**config.mk**
```make
export PLATFORM = ihp-sg13g2
export DESIGN_NAME = nibble_serial_add_ctrl
export DESIGN_NICKNAME = d
export VERILOG_FILES = /design/src/rtl/nibble_add_pkg.sv /design/src/rtl/nibble_add_slice.sv /design/src/rtl/nibble_serial_add_ctrl.sv
export SDC_FILE = /design/constraint.sdc
export NUM_CORES = 1
export LEC_CHECK = 0
export BUFFER_PORTS_ARGS = -buffer_cell sg13g2_buf_2
export CORE_UTILIZATION = 38
export CTS_CLUSTER_DIAMETER = 80
export CTS_CLUSTER_SIZE = 8
export DETAILED_ROUTE_END_ITERATION = 16
export HOLD_SLACK_MARGIN = 0.05
export PLACE_DENSITY = 0.71
export SLEW_MARGIN = 40
export SYNTH_ARGS = -nofsm -noshare
export SYNTH_HDL_FRONTEND = slang
export SYNTH_SLANG_ARGS = --single-unit
```
**constraint.sdc**
```tcl
create_clock -name clk -period 1.8 [get_ports clk]
set_clock_uncertainty 0.15 [all_clocks]
set_input_delay 0 -clock clk [delete_from_list [all_inputs] [get_ports clk]]
set_output_delay 0 -clock clk [all_outputs]
set_load 0.02 [all_outputs]
```
**src/rtl/nibble_add_pkg.sv**
```systemverilog
// Shared definitions for the nibble-serial adder.
//   state_t : controller states (IDLE, RUN, DONE)
//   NIB_W   : width of one adder slice in bits
package nibble_add_pkg;

    localparam int NIB_W = 4;

    typedef enum logic [1:0] {
        IDLE = 2'd0,
        RUN  = 2'd1,
        DONE = 2'd2
    } state_t;

endpackage

```
**src/rtl/nibble_add_slice.sv**
```systemverilog
// Combinational 4-bit ripple-carry adder slice with enable.
// Ports:
//   en  : slice enable; when low, s and co are forced to 0
//   a   : addend nibble
//   b   : addend nibble
//   cin : carry into bit 0
//   s   : sum nibble
//   co  : carry out of bit 3
module nibble_add_slice
    import nibble_add_pkg::*;
(
    input  logic             en,
    input  logic [NIB_W-1:0] a,
    input  logic [NIB_W-1:0] b,
    input  logic             cin,
    output logic [NIB_W-1:0] s,
    output logic             co
);

    // Carry chain; gating the incoming carry and every sum bit with en
    // keeps all outputs at 0 while the slice is idle.
    logic [NIB_W:0] c;

    assign c[0] = cin & en;

    for (genvar gi = 0; gi < NIB_W; gi++) begin : g_bit
        assign s[gi]   = en & (a[gi] ^ b[gi] ^ c[gi]);
        assign c[gi+1] = en & ((a[gi] & b[gi]) | (a[gi] & c[gi]) | (b[gi] & c[gi]));
    end

    assign co = c[NIB_W];

endmodule

```
**src/rtl/nibble_serial_add_ctrl.sv**
```systemverilog
// Multi-cycle W-bit adder that reuses one 4-bit slice, one nibble per
// cycle, LSB first, with the carry chained through a register.
// Ports:
//   clk, rst_n : clock, synchronous active-low reset
//   start      : request strobe, accepted only while ready
//   a, b, cin  : operands and carry-in, captured on the accepting edge
//   ready      : high in IDLE
//   busy       : high in RUN
//   done       : one-cycle pulse when the result is valid
//   sum        : W-bit result register
//   cout       : carry out of the most significant nibble
//   ovf        : signed overflow of the W-bit addition
module nibble_serial_add_ctrl
    import nibble_add_pkg::*;
#(
    parameter int NIBBLES = 4
) (
    input  logic                     clk,
    input  logic                     rst_n,
    input  logic                     start,
    input  logic [NIB_W*NIBBLES-1:0] a,
    input  logic [NIB_W*NIBBLES-1:0] b,
    input  logic                     cin,
    output logic                     ready,
    output logic                     busy,
    output logic                     done,
    output logic [NIB_W*NIBBLES-1:0] sum,
    output logic                     cout,
    output logic                     ovf
);

    localparam int W     = NIB_W * NIBBLES;
    localparam int IDX_W = (NIBBLES > 1) ? $clog2(NIBBLES) : 1;
    localparam logic [IDX_W-1:0] LAST_IDX = IDX_W'(NIBBLES - 1);

    state_t           state_reg, state_next;
    logic [IDX_W-1:0] idx_reg;
    logic [W-1:0]     a_reg, b_reg, sum_reg;
    logic             carry_reg, cout_reg, ovf_reg;

    logic             slice_en;
    logic [NIB_W-1:0] slice_a, slice_b, slice_s;
    logic             slice_co;
    logic             ovf_next;

    // Nibble views of the latched operands so the slice input is a plain
    // array select on idx.
    logic [NIB_W-1:0] a_nib [NIBBLES];
    logic [NIB_W-1:0] b_nib [NIBBLES];

    for (genvar gi = 0; gi < NIBBLES; gi++) begin : g_nib
        assign a_nib[gi] = a_reg[gi*NIB_W +: NIB_W];
        assign b_nib[gi] = b_reg[gi*NIB_W +: NIB_W];
    end

    assign slice_a = a_nib[idx_reg];
    assign slice_b = b_nib[idx_reg];

    nibble_add_slice u_slice (
        .en  (slice_en),
        .a   (slice_a),
        .b   (slice_b),
        .cin (carry_reg),
        .s   (slice_s),
        .co  (slice_co)
    );

    // On the last RUN edge the slice sum MSB becomes sum[W-1], so overflow
    // is judged from it directly rather than from the not-yet-written register.
    assign ovf_next = (a_reg[W-1] == b_reg[W-1]) && (slice_s[NIB_W-1] != a_reg[W-1]);

    always_ff @(posedge clk) begin
        if (!rst_n) begin
            state_reg <= IDLE;
        end else begin
            state_reg <= state_next;
        end
    end

    always_comb begin
        state_next = state_reg;
        ready      = 1'b0;
        busy       = 1'b0;
        done       = 1'b0;
        slice_en   = 1'b0;
        case (state_reg)
            IDLE: begin
                ready = 1'b1;
                if (start) begin
                    state_next = RUN;
                end
            end
            RUN: begin
                busy     = 1'b1;
                slice_en = 1'b1;
                if (idx_reg == LAST_IDX) begin
                    state_next = DONE;
                end
            end
            DONE: begin
                done       = 1'b1;
                state_next = IDLE;
            end
            default: state_next = IDLE;
        endcase
    end

    always_ff @(posedge clk) begin
        if (!rst_n) begin
            a_reg     <= '0;
            b_reg     <= '0;
            sum_reg   <= '0;
            carry_reg <= 1'b0;
            cout_reg  <= 1'b0;
            ovf_reg   <= 1'b0;
            idx_reg   <= '0;
        end else begin
            case (state_reg)
                IDLE: begin
                    if (start) begin
                        a_reg     <= a;
                        b_reg     <= b;
                        carry_reg <= cin;
                        sum_reg   <= '0;
                        cout_reg  <= 1'b0;
                        ovf_reg   <= 1'b0;
                        idx_reg   <= '0;
                    end
                end
                RUN: begin
                    sum_reg[int'(idx_reg)*NIB_W +: NIB_W] <= slice_s;
                    carry_reg <= slice_co;
                    if (idx_reg == LAST_IDX) begin
                        cout_reg <= slice_co;
                        ovf_reg  <= ovf_next;
                    end else begin
                        idx_reg <= idx_reg + IDX_W'(1);
                    end
                end
                default: ;
            endcase
        end
    end

    assign sum  = sum_reg;
    assign cout = cout_reg;
    assign ovf  = ovf_reg;

endmodule
```
==> flow_summary.json <==
{
  "status": "finished, final reports clean",
  "drc_errors": 0,
  "grt_max_degree": 9,
  "synthFlopType": "dfrbpq_1",
  "chipWidth_um": 151.4,
  "fmax_mhz": 589.7,
  "io_buffers": 56,
  "p_sw_frac": 0.1714,
  "yosysMostFrequentCell": "nand2_1",
  "area_delta_synth_final_pct": 31.81,
  "nets": 513,
  "vias": 2489,
  "start_kind": "flip-flop",
  "synth_top_cell_area_share": 0.5231,
  "p_int_mw": 2.038,
  "synth-seq-area-share": 0.5231,
  "avgSynthCellArea_sq_um": 16.83,
  "grt_pass1_vias": 2535,
  "cts_tree": "built",
  "cts_buffer_depth": 2,
  "p_sw_mw": 0.4217,
  "comb_power_share": 0.119,
  "rsz0062_at_grt": "yes",
  "hpwl_um": 7953,
  "power.leakage_nw": 436.4,
  "slew-limit-headroom": 0.9049,
  "synth_largest_area_cell": "dfrbpq_1",
  "cts.sinks": 55,
  "place_inst": 430,
  "drt-total-wl_um": 10260,
  "vias_per_cell": 5.229,
  "drv_fanout": 0,
  "ios": 57,
  "p_seq_frac": 0.702,
  "design.core.area_sq_mm": 0.01317,
  "root_buffer": "buf_4",
  "ys_seq_elements": 55,
  "metal2_length_um": 5649,
  "grtUsageTotal": 0.06098,
  "place_congestion": 0.5031,
  "drive_above_1_share": 0.1513,
  "worstPathArrival_ns": 1.67,
  "clkPwrFrac": 0.179,
  "ant_nets": 0,
  "die_h_um": 151.4,
  "period_minus_slack_ns": 1.696,
  "grt_pass1_wl_um": 16010,
  "tightest_slew_ns": 0.2384,
  "finalInstanceArea_sq_mm": 0.006789,
  "synthTopCellsByCount": "87 x nand2_1, 55 x dfrbpq_1, 37 x a21oi_1, 23 x nor2_1",
  "wl_metal3_um": 4456,
  "synth_area_leaders": "dfrbpq_1 52%, nand2_1 12%, a21oi_1 6.5%, mux4_1 5.9%, nor2_1 3.2%",
  "drt_pre_antenna_iters": 4,
  "synth_cell_types": 28,
  "grt_antenna_before_repair": 0,
  "final-hold-violation-count": 0,
  "drtIter0Drc": 113,
  "die-area_sq_mm": 0.02293,
  "final_cells": 476,
  "finalSetupViolations": 0,
  "crit_type": "flip-flop to flip-flop",
  "clk_latency_ns": 0.24,
  "antenna_cells": 0,
  "powerDensity_mw_per_mm2": 362.3,
  "numCtsBuffers": 9,
  "required_ns": 1.78,
  "cts_max_level": 3,
  "wl_per_cell_um": 21.55,
  "start_util": 0.3910,
  "path_max_fanout": 8,
  "n_tap_cell": 0,
  "yosysWarnings": 1,
  "drv_slew": 0,
  "clk_pin_slew_ns": 0.05,
  "ir_worst_vdd_v": 0.003540,
  "place_area_sq_mm": 0.006067,
  "period_share": 0.9420,
  "fin_setup_tns_ns": 0,
  "gr-total-overflow": 0,
  "syn_area_sq_mm": 0.005151,
  "cap_violations": 0,
  "syn-instance-count": 306,
  "wl_metal4_um": 151,
  "hp-class": "flip-flop to flip-flop",
  "cp-end-kind": "flip-flop",
  "rows": 30
}
-- final cells by class --
cell class / count / area, sq um
clock buffer: 9 / 130.6
inverter: 8 / 43.55
tie: 55 / 399.2
fill: 736 / 6383
timing repair buffer: 124 / 1332
sequential: 55 / 2696
multi-input combinational: 224 / 2183
clock inverter: 1 / 5.443
-- critical path: stages, from the launching register on --
cell      delay, ns
dfrbpq_1       0.22
buf_4          0.15
mux4_1         0.29
nor2_1         0.12
nor3_2         0.09
a221oi_1       0.15
nand4_1        0.17
buf_1          0.12
nand4_1        0.05
nand3_1        0.07
-- per-stage QoR --
stage	util	hold WS, ns	total power [mW]	setup slack (ns)
after CTS	0.5143	0.1384	2.471	0.02872
after global routing	0.5154	0.1324	2.559	-0.008996
after detailed placement	0.4606	0.02449	1.992	0.03722
after floorplan	-	-0.04424	1.919	0.2098
final	0.5154	0.1336	2.460	0.1043
after global placement	0.4606	0.02180	1.985	0.1280
-- worst paths after layout --
kind              start   end  slack, ns  cells past startpoint
min                cout  cout       0.13                      2
max reg2reg  idx_reg[0]   ovf       0.10                      9
max          idx_reg[0]   ovf       0.10                      9
min reg2reg        cout  cout       0.13                      2
-- logic make-up (layout without fill, tap and decap cells) --
logic type,after synthesis,count (layout),share of synthesized area
multiplexers,8,8,0.05918
AO/OA/AOI/OAI,64,64,0.1194
buffers and inverters,26,142,0.05178
AND/OR/NAND/NOR,144,144,0.2226
XOR/XNOR,8,8,0.02254
flip-flops,55,55,0.5231
other,1,55,0.001409
-- power by group through the flow --
| stage | Combinational (mW) | Clock (mW) | Sequential [mW] |
|---|---|---|---|
| after global routing | 0.322 | 0.510 | 1.73 |
| after global placement | 0.235 | 0 | 1.75 |
| final | 0.292 | 0.441 | 1.73 |
| after CTS | 0.288 | 0.457 | 1.73 |
| after detailed placement | 0.241 | 0 | 1.75 |
| after floorplan | 0.175 | 0 | 1.74 |
-- per-layer routing --
metal / track usage / part of all wire / vias up
Metal1: - / - / 1375
Metal2: 0.1560 / 0.55 / 1078
Metal3: 0.09527 / 0.43 / 36
Metal4: 0 / 0.015 / 0
Metal5: 0 / 0 / -
-- layout by cell type, fill, tap and decap left out, drive strengths merged --
cell	synthesis	layout
and2	7	7
or4	1	1
nand2b	3	3
a21o	3	3
a221oi	2	2
inv	8	9
or2	1	1
nand3b	2	2
a21oi	37	37
xnor2	6	6
nor2b	2	2
o21ai	15	15
nand2	87	87
and3	1	1
nand4	8	8
mux4	8	8
buf	18	98
tiehi	1	55
nor3	4	4
xor2	2	2
nand3	4	4
a22oi	7	7
dfrbpq	55	55
nor2	24	24
dlygate4sd3	0	35
-- what timing repair did --
item / CTS / global route
setup buffers: 0 / 1
gates resized for setup: 0 / 4
hold buffers: 35 / 0
setup endpoints to repair: 0 / 5
endpoints found under the hold margin: 50 / 0
No activity file was read; power rests on OpenSTA's default activity.
